==> src/rtl/fp_norm_pack.sv <==
// Final FP add/sub stage: iterative one-bit-per-cycle normalization of the raw
// mantissa sum, truncating pack to IEEE-754 layout, overflow/underflow/zero flags.
module fp_norm_pack #(
    parameter int unsigned EXP_W = 8,
    parameter int unsigned MAN_W = 23
) (
    input  logic                     clk,
    input  logic                     reset,
    input  logic                     in_valid,
    output logic                     in_ready,
    input  logic                     in_sign,
    input  logic [EXP_W-1:0]         in_exp,
    input  logic [MAN_W+1:0]         in_mant,
    output logic                     out_valid,
    input  logic                     out_ready,
    output logic [EXP_W+MAN_W:0]     out_result,
    output logic                     overflow,
    output logic                     underflow,
    output logic                     zero
);
    localparam int unsigned M_W = MAN_W + 2;
    localparam int unsigned E_W = EXP_W + 1;
    localparam int unsigned R_W = 1 + EXP_W + MAN_W;
    localparam logic [E_W-1:0] E_MAX = {1'b0, {EXP_W{1'b1}}};
    localparam logic [E_W-1:0] E_ONE = E_W'(1);

    typedef enum logic [1:0] {IDLE, CHECK, SHIFT, DONE} state_t;

    state_t           state_q, state_d;
    logic             s_q, s_d;
    logic [E_W-1:0]   e_q, e_d;
    logic [M_W-1:0]   m_q, m_d;
    logic             ovf_q, ovf_d;
    logic             unf_q, unf_d;
    logic             in_ready_q, in_ready_d;
    logic             out_valid_q, out_valid_d;
    logic [R_W-1:0]   out_result_q, out_result_d;
    logic             overflow_q, overflow_d;
    logic             underflow_q, underflow_d;
    logic             zero_q, zero_d;

    // Next-state and datapath; DONE spends one cycle packing before out_valid rises
    always_comb begin
        state_d      = state_q;
        s_d          = s_q;
        e_d          = e_q;
        m_d          = m_q;
        ovf_d        = ovf_q;
        unf_d        = unf_q;
        out_valid_d  = out_valid_q;
        out_result_d = out_result_q;
        overflow_d   = overflow_q;
        underflow_d  = underflow_q;
        zero_d       = zero_q;

        unique case (state_q)
            IDLE: begin
                if (in_valid) begin
                    s_d     = in_sign;
                    e_d     = {1'b0, in_exp};
                    m_d     = in_mant;
                    ovf_d   = 1'b0;
                    unf_d   = 1'b0;
                    state_d = CHECK;
                end
            end
            CHECK: begin
                if (m_q == '0) begin
                    s_d     = 1'b0;
                    e_d     = '0;
                    state_d = DONE;
                end else if (m_q[MAN_W+1]) begin
                    m_d = m_q >> 1;
                    e_d = e_q + E_ONE;
                    if (e_d == E_MAX) begin
                        m_d   = '0;
                        ovf_d = 1'b1;
                    end
                    state_d = DONE;
                end else if (m_q[MAN_W]) begin
                    state_d = DONE;
                end else if (e_q <= E_ONE) begin
                    e_d     = '0;
                    m_d     = '0;
                    unf_d   = 1'b1;
                    state_d = DONE;
                end else begin
                    state_d = SHIFT;
                end
            end
            SHIFT: begin
                m_d = m_q << 1;
                e_d = e_q - E_ONE;
                if (m_d[MAN_W]) begin
                    state_d = DONE;
                end else if (e_d == E_ONE) begin
                    e_d     = '0;
                    m_d     = '0;
                    unf_d   = 1'b1;
                    state_d = DONE;
                end
            end
            DONE: begin
                if (!out_valid_q) begin
                    out_valid_d  = 1'b1;
                    out_result_d = {s_q, e_q[EXP_W-1:0], m_q[MAN_W-1:0]};
                    overflow_d   = ovf_q;
                    underflow_d  = unf_q;
                    zero_d       = (e_q[EXP_W-1:0] == '0) && (m_q[MAN_W-1:0] == '0);
                end else if (out_ready) begin
                    out_valid_d = 1'b0;
                    state_d     = IDLE;
                end
            end
            default: state_d = IDLE;
        endcase

        in_ready_d = (state_d == IDLE);
    end

    always_ff @(posedge clk) begin
        if (reset) begin
            state_q      <= IDLE;
            s_q          <= 1'b0;
            e_q          <= '0;
            m_q          <= '0;
            ovf_q        <= 1'b0;
            unf_q        <= 1'b0;
            in_ready_q   <= 1'b1;
            out_valid_q  <= 1'b0;
            out_result_q <= '0;
            overflow_q   <= 1'b0;
            underflow_q  <= 1'b0;
            zero_q       <= 1'b0;
        end else begin
            state_q      <= state_d;
            s_q          <= s_d;
            e_q          <= e_d;
            m_q          <= m_d;
            ovf_q        <= ovf_d;
            unf_q        <= unf_d;
            in_ready_q   <= in_ready_d;
            out_valid_q  <= out_valid_d;
            out_result_q <= out_result_d;
            overflow_q   <= overflow_d;
            underflow_q  <= underflow_d;
            zero_q       <= zero_d;
        end
    end

    assign in_ready   = in_ready_q;
    assign out_valid  = out_valid_q;
    assign out_result = out_result_q;
    assign overflow   = overflow_q;
    assign underflow  = underflow_q;
    assign zero       = zero_q;

endmodule

==> config.mk <==
export PLATFORM = asap7
export DESIGN_NAME = fp_norm_pack
export DESIGN_NICKNAME = d
export VERILOG_FILES = /design/src/rtl/fp_norm_pack.sv
export SDC_FILE = /design/constraint.sdc
export NUM_CORES = 1
export LEC_CHECK = 0
export BUFFER_PORTS_ARGS = -buffer_cell BUFx3_ASAP7_75t_R
export CAP_MARGIN = 25
export CORE_ASPECT_RATIO = 0.9
export CORE_MARGIN = 1.5
export CORE_UTILIZATION = 55
export CORNER = BC
export DETAILED_ROUTE_END_ITERATION = 16
export HOLD_SLACK_MARGIN = 6.0
export PLACE_DENSITY_LB_ADDON = 0.08
export SYNTH_ARGS = -nofsm -noshare
export SYNTH_HDL_FRONTEND = slang
export SYNTH_SLANG_ARGS = --single-unit
==> constraint.sdc <==
# times in ps, capacitances in fF
create_clock -name clk -period 245 [get_ports clk]
set_input_delay 36.75 -clock clk [delete_from_list [all_inputs] [get_ports clk]]
set_output_delay 36.75 -clock clk [all_outputs]
set_load 3 [all_outputs]
==> out/qor.txt, run 1 <==
Outcome -> finished clean
Final ANT Viol Nets -> 0
Fmax achieved -> 4300 MHz
Hold Path Class -> primary input to flip-flop
Number of H-tree levels -> 3
Largest net degree at the start of global routing -> 37
Hold Fails Final Rpt -> 0
Routed len/inst -> 2.22 um
Mapped Area -> 60.2 um^2
Sum of net half-perimeters after detailed placement -> 1.05 mm
Yosys top cell by area -> DFFHQNx1
NetSw -> 822 uW
Vias -> 4,879
Critical Path Max Stage Delay -> 50 ps
Register area share after synthesis -> 36.8%
Internal -> 1.46 mW
Pre-CTS WS -> 12.8 ps
Site Rows -> 36
First-pass GRT wire length -> 2.20 mm
Final period utilization -> 94.9%
Clk_skew -> 3.18 ps
Lkg Pwr -> 47.1 nW
Finished Layout Cells -> 634
Combinational power share -> 51.1%
Worst VDD drop -> 11.6 mV
CP Max Fanout -> 20
Pins Over Slew Limit -> 0
Worst path most repeated cell -> AND5x1
Worst-path cell chain -> AND5x1 > AND5x1 > OA21x2 > AND3x1 > BUFx3 > OA211x2 > AO21x2
Slowest cell on crit path -> DFFHQNx1
Fin nets -> 597
Post-cts gate resize count -> 0
Inst Count DP -> 619
Total die area -> 181 um^2
Power share of the clock group -> 15.5%
Finish-stage setup viols -> 0
Syn avg cell area -> 0.125 um^2
Synth Flop Type -> DFFHQNx1
Pwr dens -> 32,600 nW/um^2
WS Path Type -> flip-flop to flip-flop
Startpoint types -> flip-flop
Post-Synthesis Cells -> 483
RD Place Congestion -> 0.587
DRT iter0 DRCs -> 114
Post-synth cell types -> 36
Num CTS Buffers -> 9
Wirelength, routed -> 1.41 mm
Proportion of layout cells with a drive suffix above 1 -> 44.7%
Hold slack -> 13.4 ps
Buffer levels on the longest clock path -> 2
Crit path DAT -> 272 ps
Beginning of the worst hold path -> in_valid
Synthesized net count -> 521
Setup bufs post-CTS -> 0
Minimum clock period -> 232 ps
Hold-fix buffer count after cts -> 1
Post-synth top cells -> DFFHQNx1 (76), INVx1 (76), OA211x2 (65), OR3x1 (32), AO21x1 (28)
RSZ-0062 raised after global routing -> false
Switching Share -> 36.1%
Clk Tree Root Cell -> BUFx4
RR Startpoint -> e_q[4]
Ant. Diodes -> 0
Crit path buffers/inverters -> 1
Placed cell area -> 67.9 um^2
Die H -> 12.9 um
Clk slew on worst S/H paths -> 18 ps
Top cells by area, synth -> DFFHQNx1 (37%), OA211x2 (13%), INVx1 (5.5%)
Rel. slew slack -> 64.9%
Max-cap violations -> 0
Crit path setup slack, layout -> 12.5 ps
Overall power -> 2.28 mW
DRC -> 0
CP Launch Point -> e_q[4]
Yosys Warn Count -> 1
Vias in the first global route -> 4,319
Pre-Repair DR Iteration Count -> 4
Count of input and output buffers -> 74
Area grow syn2layout -> 16.0%
Worst-skew pair later-pin latency -> 48 ps
Synth top area share -> 36.8%
Synth Register Bits -> 76
Die W -> 14.0 um
Ys async rst share -> 0%
Core ar. -> 107 um^2
Gr ovfl total -> 0
Via density per instance -> 7.70
Tightest Pin Transition -> 112 ps
Reg power frac -> 33.4%
Total Neg Setup Slack -> 0 ps
Final Cell Area -> 69.9 um^2
Req. time, crit path -> 284 ps
Starting Density -> 56.3%
Setup crit end kind -> flip-flop
I/O pin cnt -> 75
Util after Layout -> 65.3%
Delay-heaviest family, CP -> simple AND/OR/NAND/NOR gates
CTS tree -> built
GRT Total Usage -> 9.41%
Clock sinks -> 76
[flip-flops by register name (all words and copies together), names as in the netlist]
| register | flops |
|---|---|
| zero | 1 |
| m_q | 25 |
| out_result | 32 |
| overflow | 1 |
| e_q | 9 |
| in_ready | 1 |
| state_q | 2 |
| out_valid | 1 |
| ovf_q | 1 |
| underflow | 1 |
| s_q | 1 |
| unf_q | 1 |
[power groups by stage]
stage               clock [mW]  sequential [mW]  combinational (mW)
floorplan                    0            0.753                1.01
global placement             0            0.778                1.15
detailed placement           0            0.779                1.15
CTS                      0.355            0.760                1.16
global route             0.367            0.767                1.21
finish                   0.353            0.761                1.16
[worst paths after layout]
path,endpoint,slack (ps),cells after the start
max,m_q[4],13,7
min,unf_q,13,3
max reg2reg,m_q[4],13,7
min reg2reg,unf_q,38,1
[logic make-up (layout without fill, tap and decap cells)]
kind of cell | count (synthesis) | after routing | share of synthesized area, %
compound gates | 168 | 168 | 31.8
simple gates | 115 | 115 | 17.8
xor+xnor | 8 | 8 | 2.13
flops | 76 | 76 | 36.8
buf+inv | 116 | 195 | 11.4
[worst register-to-register path, stage delays in order (launching register included)]
cell and delay, ps:
DFFHQNx1 50, AND5x1 34, AND5x1 34, OA21x2 25, AND3x1 20, BUFx3 23
OA211x2 26, AO21x2 12
[layer usage]
layer / GRT usage, % / wire, um
M7: 0 / 0
M6: 0 / 0
M5: 2.51 / 46
M4: 2.69 / 183
M3: 16.0 / 588
M2: 25.0 / 591
[layout by cell type, fill, tap and decap left out, types with 8 or more instances in the layout]
master    instances
AND2x2           13
AND3x1           11
AND4x1            8
AO21x1           28
AO21x2           20
AO221x1          21
BUFx3           102
BUFx4             9
DFFHQNx1         76
INVx1            76
NAND2x1          22
NOR2x1           11
OA211x2          65
OA21x2           13
OAI21x1           8
OR3x1            32
[layout make-up]
cell class                 count  area [um^2]
clock buffer                  12         1.71
clock inverter                 2        0.175
inverter                      77         3.38
tap                           72         2.10
timing repair buffer         104         9.14
sequential                    76         22.2
fill                         586         37.2
multi-input combinational    291         31.2
(Power assumes the default switching activity.)
==> run 2: changes to the inputs <==
--- a/config.mk
+++ b/config.mk
@@ -5,7 +5,7 @@
 export SDC_FILE = /design/constraint.sdc
 export NUM_CORES = 1
 export LEC_CHECK = 0
-export BUFFER_PORTS_ARGS = -buffer_cell BUFx3_ASAP7_75t_R
+export BUFFER_PORTS_ARGS = -buffer_cell BUFx2_ASAP7_75t_R
 export CAP_MARGIN = 25
 export CORE_ASPECT_RATIO = 0.9
 export CORE_MARGIN = 1.5
==> constraint.sdc (replaced) <==
# times in ps, capacitances in fF
create_clock -name clk -period 265 [get_ports clk]
set_input_delay 39.75 -clock clk [delete_from_list [all_inputs] [get_ports clk]]
set_output_delay 39.75 -clock clk [all_outputs]
set_load 3 [all_outputs]
==> run 2 against run 1 <==
Compared with the run above: power decreased by 4.8%; global-route usage is 0.30 points lower; register-to-register slack worse by 5 ps; via count decreased by 1.8%; critical endpoint is now m_q[3]; largest power group unchanged; highest routed layer unchanged.
==> out/qor.txt, run 2 (synthesis gave the netlist of run 1 again) <==
Pre-Repair DR Iteration Count -> 4 (unchanged)
DRC -> 0 (unchanged)
Clk Tree Root Cell -> BUFx4 (unchanged)
Count of input and output buffers -> 74 (unchanged)
Hold slack -> 8.69 ps (was 13.4 ps)
Minimum clock period -> 258 ps (was 232 ps)
Total Neg Setup Slack -> 0 ps (unchanged)
RR Startpoint -> state_q[0] (was e_q[4])
Die H -> 12.9 um (unchanged)
Worst-path cell chain -> INVx2 > NAND2x1 > OR5x1 > AND3x1 > OA211x2 > AO21x2 (was AND5x1 > AND5x1 > OA21x2 > AND3x1 > BUFx3 > OA211x2 > AO21x2)
Hold Path Class -> primary input to flip-flop (unchanged)
First-pass GRT wire length -> 2.11 mm (was 2.20 mm)
GRT Total Usage -> 9.11% (was 9.41%)
Finish-stage setup viols -> 0 (unchanged)
Pwr dens -> 31,600 nW/um^2 (was 32,600 nW/um^2)
Routed length on M4 -> 211 um (was 183 um)
Clk slew on worst S/H paths -> 19 ps (was 18 ps)
Setup bufs post-CTS -> 0 (unchanged)
M2 wire length -> 574 um (was 591 um)
Tightest Pin Transition -> 86.6 ps (was 112 ps)
Pins Over Slew Limit -> 0 (unchanged)
Worst hold stages -> 2 (was 3)
Via density per instance -> 7.69 (was 7.70)
Ant. Diodes -> 0 (unchanged)
Inst Count DP -> 607 (was 619)
Clk_skew -> 4.20 ps (was 3.18 ps)
Vias in the first global route -> 4,144 (was 4,319)
Site Rows -> 36 (unchanged)
Wirelength, routed -> 1.39 mm (was 1.41 mm)
Delay-heaviest family, CP -> simple AND/OR/NAND/NOR gates (unchanged)
Req. time, crit path -> 312 ps (was 284 ps)
R2R setup slack -> 7 ps (was 13 ps)
Pre-CTS WS -> 9.47 ps (was 12.8 ps)
Total die area -> 181 um^2 (unchanged)
Beginning of the worst hold path -> reset (was in_valid)
CTS tree -> built (unchanged)
Crit path setup slack, layout -> 7.06 ps (was 12.5 ps)
Rel. slew slack -> 72.9% (was 64.9%)
Final period utilization -> 97.3% (was 94.9%)
Highest routed layer -> M5 (unchanged)
Fill cells -> 594 (was 586)
Gr ovfl total -> 0 (unchanged)
Proportion of layout cells with a drive suffix above 1 -> 43.6% (was 44.7%)
WS Path Type -> flip-flop to flip-flop (unchanged)
Util after Layout -> 64.1% (was 65.3%)
Max FFs per register -> 32 (unchanged)
Starting Density -> 56.3% (unchanged)
Hold EP -> zero (was unf_q)
Clock sinks -> 76 (unchanged)
Num CTS Buffers -> 9 (unchanged)
Area grow syn2layout -> 14.0% (was 16.0%)
Max-cap violations -> 0 (unchanged)
Outcome -> finished clean (unchanged)
Hold-fix buffer count after cts -> 0 (was 1)
Final ANT Viol Nets -> 0 (unchanged)
Die W -> 14.0 um (unchanged)
Placed cell area -> 65.8 um^2 (was 67.9 um^2)
CP Max Fanout -> 20 (unchanged)
Buffer levels on the longest clock path -> 2 (unchanged)
Finished Layout Cells -> 623 (was 634)
Critical Path Max Stage Delay -> 56 ps (was 50 ps)
Largest net degree at the start of global routing -> 54 (was 37)
Final Cell Area -> 68.7 um^2 (was 69.9 um^2)
Routed len/inst -> 2.24 um (was 2.22 um)
Lkg Pwr -> 44.6 nW (was 47.1 nW)
Vias -> 4,790 (was 4,879)
Fin nets -> 584 (was 597)
Number of H-tree levels -> 3 (unchanged)
RSZ-0062 raised after global routing -> false (unchanged)
Commonest non-fill, non-tap cells in the layout -> INVx1 (76), DFFHQNx1 (76), BUFx2 (75), OA211x2 (65), OR3x1 (32) (was BUFx3 (102), INVx1 (76), DFFHQNx1 (76), OA211x2 (65), OR3x1 (32))
Setup crit end kind -> flip-flop (unchanged)
DRT iter0 DRCs -> 114 (unchanged)
R2R Path End -> m_q[3] (was m_q[4])
Crit path buffers/inverters -> 1 (unchanged)
M3 wire length -> 563 um (was 588 um)
Slowest cell on crit path -> OR5x1 (was DFFHQNx1)
Core ar. -> 107 um^2 (unchanged)
Overall power -> 2.17 mW (was 2.28 mW)
Fmax achieved -> 3880 MHz (was 4300 MHz)
Crit path DAT -> 305 ps (was 272 ps)
RD Place Congestion -> 0.582 (was 0.587)
Sum of net half-perimeters after detailed placement -> 1.03 mm (was 1.05 mm)
Worst VDD drop -> 12.8 mV (was 11.6 mV)
Hold Fails Final Rpt -> 0 (unchanged)
Worst-skew pair later-pin latency -> 49 ps (was 48 ps)
I/O pin cnt -> 75 (unchanged)
FF-to-FF path depth -> 6 (was 7)
Startpoint types -> flip-flop (unchanged)
Post-cts gate resize count -> 0 (unchanged)
[run 2: changes by cell type in the layout (fill, tap and decap cells not counted), sizes merged]
cell | before | now
INV | 79 | 77
CKINVDC | 0 | 1
BUF | 116 | 106
[run 2: worst max-delay path by stage]
stage / start / end / slack, ps / cells past startpoint
CTS: state_q[0] / m_q[3] / 12 / 6
global placement: state_q[0] / m_q[3] / 13 / 6
finish: state_q[0] / m_q[3] / 7 / 6
global route: state_q[0] / m_q[3] / 2 / 6
floorplan: state_q[0] / m_q[10] / 40 / 8
detailed placement: state_q[0] / m_q[3] / 9 / 6
[run 2: power by group]
group	switching [mW]	leakage, nW	internal [mW]
logic	0.510	29.8	0.515
registers	0.0886	12.4	0.625
clock network	0.165	2.42	0.265
[run 2: routing by layer]
metal	track usage [%]	vias up
M1	-	1849
M2	23.7	2458
M6	0	0
M4	3.69	53
M3	15.0	430
M5	2.56	0
M7	0	-
[run 2: final cells by class]
cell class              instances  area [um^2]  share of cell area, %
inverters                      77         3.38                   4.93
clock inverters                 1        0.321                  0.467
clock buffers                  15         2.57                   3.74
flip-flops and latches         76         22.2                   32.3
well taps                      72         2.10                   3.06
repair buffers                 91         6.94                   10.1
multi-input cells             291         31.2                   45.4
==> run 3: changes to the inputs <==
--- a/config.mk
+++ b/config.mk
@@ -9,7 +9,7 @@
 export CAP_MARGIN = 25
 export CORE_ASPECT_RATIO = 0.9
 export CORE_MARGIN = 1.5
-export CORE_UTILIZATION = 55
+export CORE_UTILIZATION = 52
 export CORNER = BC
 export DETAILED_ROUTE_END_ITERATION = 16
 export HOLD_SLACK_MARGIN = 6.0
==> constraint.sdc (replaced) <==
# times in ps, capacitances in fF
create_clock -name clk -period 230 [get_ports clk]
set_input_delay 34.5 -clock clk [delete_from_list [all_inputs] [get_ports clk]]
set_output_delay 34.5 -clock clk [all_outputs]
set_load 3 [all_outputs]
==> run 3 against run 2 <==
Compared with the run above: sequential power increased by 13%; utilization decreased by 2.3 points; clock skew decreased by 1.8 ps; setup slack got worse by 2.9 ps; sequential share of layout area decreased by 0.49 points; final area increased by 1.5%; final cell count increased by 4.3%; first-iteration DRC count increased by 41%; largest power group unchanged.
==> out/qor.txt, run 3 (synthesis gave the netlist of run 1 again) <==
Outcome -> finished clean (unchanged)
Beginning of the worst hold path -> in_sign (was reset)
Pre-Repair DR Iteration Count -> 4 (unchanged)
Crit path DAT -> 265 ps (was 305 ps)
Setup bufs post-CTS -> 0 (unchanged)
DRT iter0 DRCs -> 161 (was 114)
Fmax achieved -> 4430 MHz (was 3880 MHz)
Die H -> 13.2 um (was 12.9 um)
DRC -> 0 (unchanged)
Routed len/inst -> 2.16 um (was 2.24 um)
Overall power -> 2.37 mW (was 2.17 mW)
Site Rows -> 37 (was 36)
Fin nets -> 610 (was 584)
Worst VDD drop -> 11.4 mV (was 12.8 mV)
Max-cap violations -> 0 (unchanged)
Placed cell area -> 68.0 um^2 (was 65.8 um^2)
Routed length on M4 -> 159 um (was 211 um)
GRT Total Usage -> 8.88% (was 9.11%)
Clk_skew -> 2.43 ps (was 4.20 ps)
Req. time, crit path -> 269 ps (was 312 ps)
Vias -> 4,864 (was 4,790)
Total Neg Setup Slack -> 0 ps (unchanged)
Minimum clock period -> 226 ps (was 258 ps)
Highest routed layer -> M5 (unchanged)
Hold Path Class -> primary input to flip-flop (unchanged)
Lkg Pwr -> 46.0 nW (was 44.6 nW)
Rel. slew slack -> 75.3% (was 72.9%)
Gr ovfl total -> 0 (unchanged)
Largest net degree at the start of global routing -> 29 (was 54)
Vias in the first global route -> 4,354 (was 4,144)
Clock sinks -> 76 (unchanged)
Pwr dens -> 34,000 nW/um^2 (was 31,600 nW/um^2)
CP Max Fanout -> 8 (was 20)
Final Cell Area -> 69.7 um^2 (was 68.7 um^2)
CTS tree -> built (unchanged)
RD Place Congestion -> 0.588 (was 0.582)
Core ar. -> 113 um^2 (was 107 um^2)
Hold slack -> 13.0 ps (was 8.69 ps)
Max FFs per register -> 32 (unchanged)
Starting Density -> 53.4% (was 56.3%)
RSZ-0062 raised after global routing -> false (unchanged)
M2 wire length -> 614 um (was 574 um)
Clk slew on worst S/H paths -> 17 ps (was 19 ps)
Setup crit end kind -> flip-flop (unchanged)
Hold Fails Final Rpt -> 0 (unchanged)
Final period utilization -> 98.2% (was 97.3%)
Clk Tree Root Cell -> BUFx4 (unchanged)
Finish-stage setup viols -> 0 (unchanged)
RR Startpoint -> e_q[3] (was state_q[0])
I/O pin cnt -> 75 (unchanged)
Ant. Diodes -> 0 (unchanged)
Count of input and output buffers -> 74 (unchanged)
Commonest non-fill, non-tap cells in the layout -> BUFx2 (77), INVx1 (76), DFFHQNx1 (76), OA211x2 (65), BUFx3 (39) (was INVx1 (76), DFFHQNx1 (76), BUFx2 (75), OA211x2 (65), OR3x1 (32))
Sum of net half-perimeters after detailed placement -> 1.08 mm (was 1.03 mm)
WS Path Type -> flip-flop to flip-flop (unchanged)
M3 wire length -> 579 um (was 563 um)
Final ANT Viol Nets -> 0 (unchanged)
Number of H-tree levels -> 3 (unchanged)
Tightest Pin Transition -> 79.1 ps (was 86.6 ps)
Num CTS Buffers -> 9 (unchanged)
CP Launch Point -> e_q[3] (was state_q[0])
First-pass GRT wire length -> 2.19 mm (was 2.11 mm)
Via density per instance -> 7.48 (was 7.69)
Startpoint types -> flip-flop (unchanged)
Area grow syn2layout -> 15.8% (was 14.0%)
Wirelength, routed -> 1.41 mm (was 1.39 mm)
Worst-skew pair later-pin latency -> 47 ps (was 49 ps)
Proportion of layout cells with a drive suffix above 1 -> 46.0% (was 43.6%)
Pins Over Slew Limit -> 0 (unchanged)
Commonest non-fill, non-tap cell in the layout -> BUFx2
Buffer levels on the longest clock path -> 2 (unchanged)
Total die area -> 190 um^2 (was 181 um^2)
Die W -> 14.3 um (was 14.0 um)
## run 3: changes by cell type in the layout (fill, tap and decap cells not counted), sizes merged
cell and change:
BUF +24, INV +1, CKINVDC -1, AND2 +1
## run 3: timing repair
action / 4_1_cts / 5_1_grt
gates resized for setup: 0 / 1
endpoints found under the setup margin: 0 / 3
endpoints found under the hold margin: 1 / 0
hold buffers: 1 / 0
## run 3: metrics by stage
stage                     instances  util [%]  setup WS (ps)
after floorplan                 483         -           4.55
after global placement          633      60.3           5.53
after detailed placement        633      60.3           3.43
after CTS                       649      61.7           5.17
after global routing            650      61.9          0.516
final                           650      61.9           4.19
## run 3: worst max-delay path, cell delays in order (launching register included)
cell	delay (ps)
DFFHQNx1	48
AND5x1	34
AND5x1	34
OA21x2	24
AND3x1	24
BUFx3	19
OA211x2	21
AO21x2	12
## run 3: power by group
| group | total, mW | internal, mW | switching, mW |
|---|---|---|---|
| Sequential | 0.807 | 0.722 | 0.0852 |
| Combinational | 1.26 | 0.645 | 0.613 |
| Clock | 0.307 | 0.138 | 0.170 |
| Total | 2.37 | 1.50 | 0.868 |
## run 3: layer usage
layer  up-vias  global-route usage (%)
M7           -                       0
M6           0                       0
M5           0                    3.14
M4          56                    2.84
M3         314                    14.9
M2        2593                    22.8
M1        1901                       -
## run 3: layout make-up
cell class	instances	area (um^2)
clock buffers	14	1.41
clock inverters	1	0.0729
fillers	657	43.0
inverters	77	3.38
multi-input cells	292	31.4
flip-flops and latches	76	22.2
well taps	74	2.16
repair buffers	116	9.17
## run 3: path summary, 6_finish.rpt
kind	slack (ps)	cells past startpoint	endpoint
max	4	7	m_q[7]
min	13	3	s_q
max reg2reg	4	7	m_q[7]
min reg2reg	39	1	unf_q
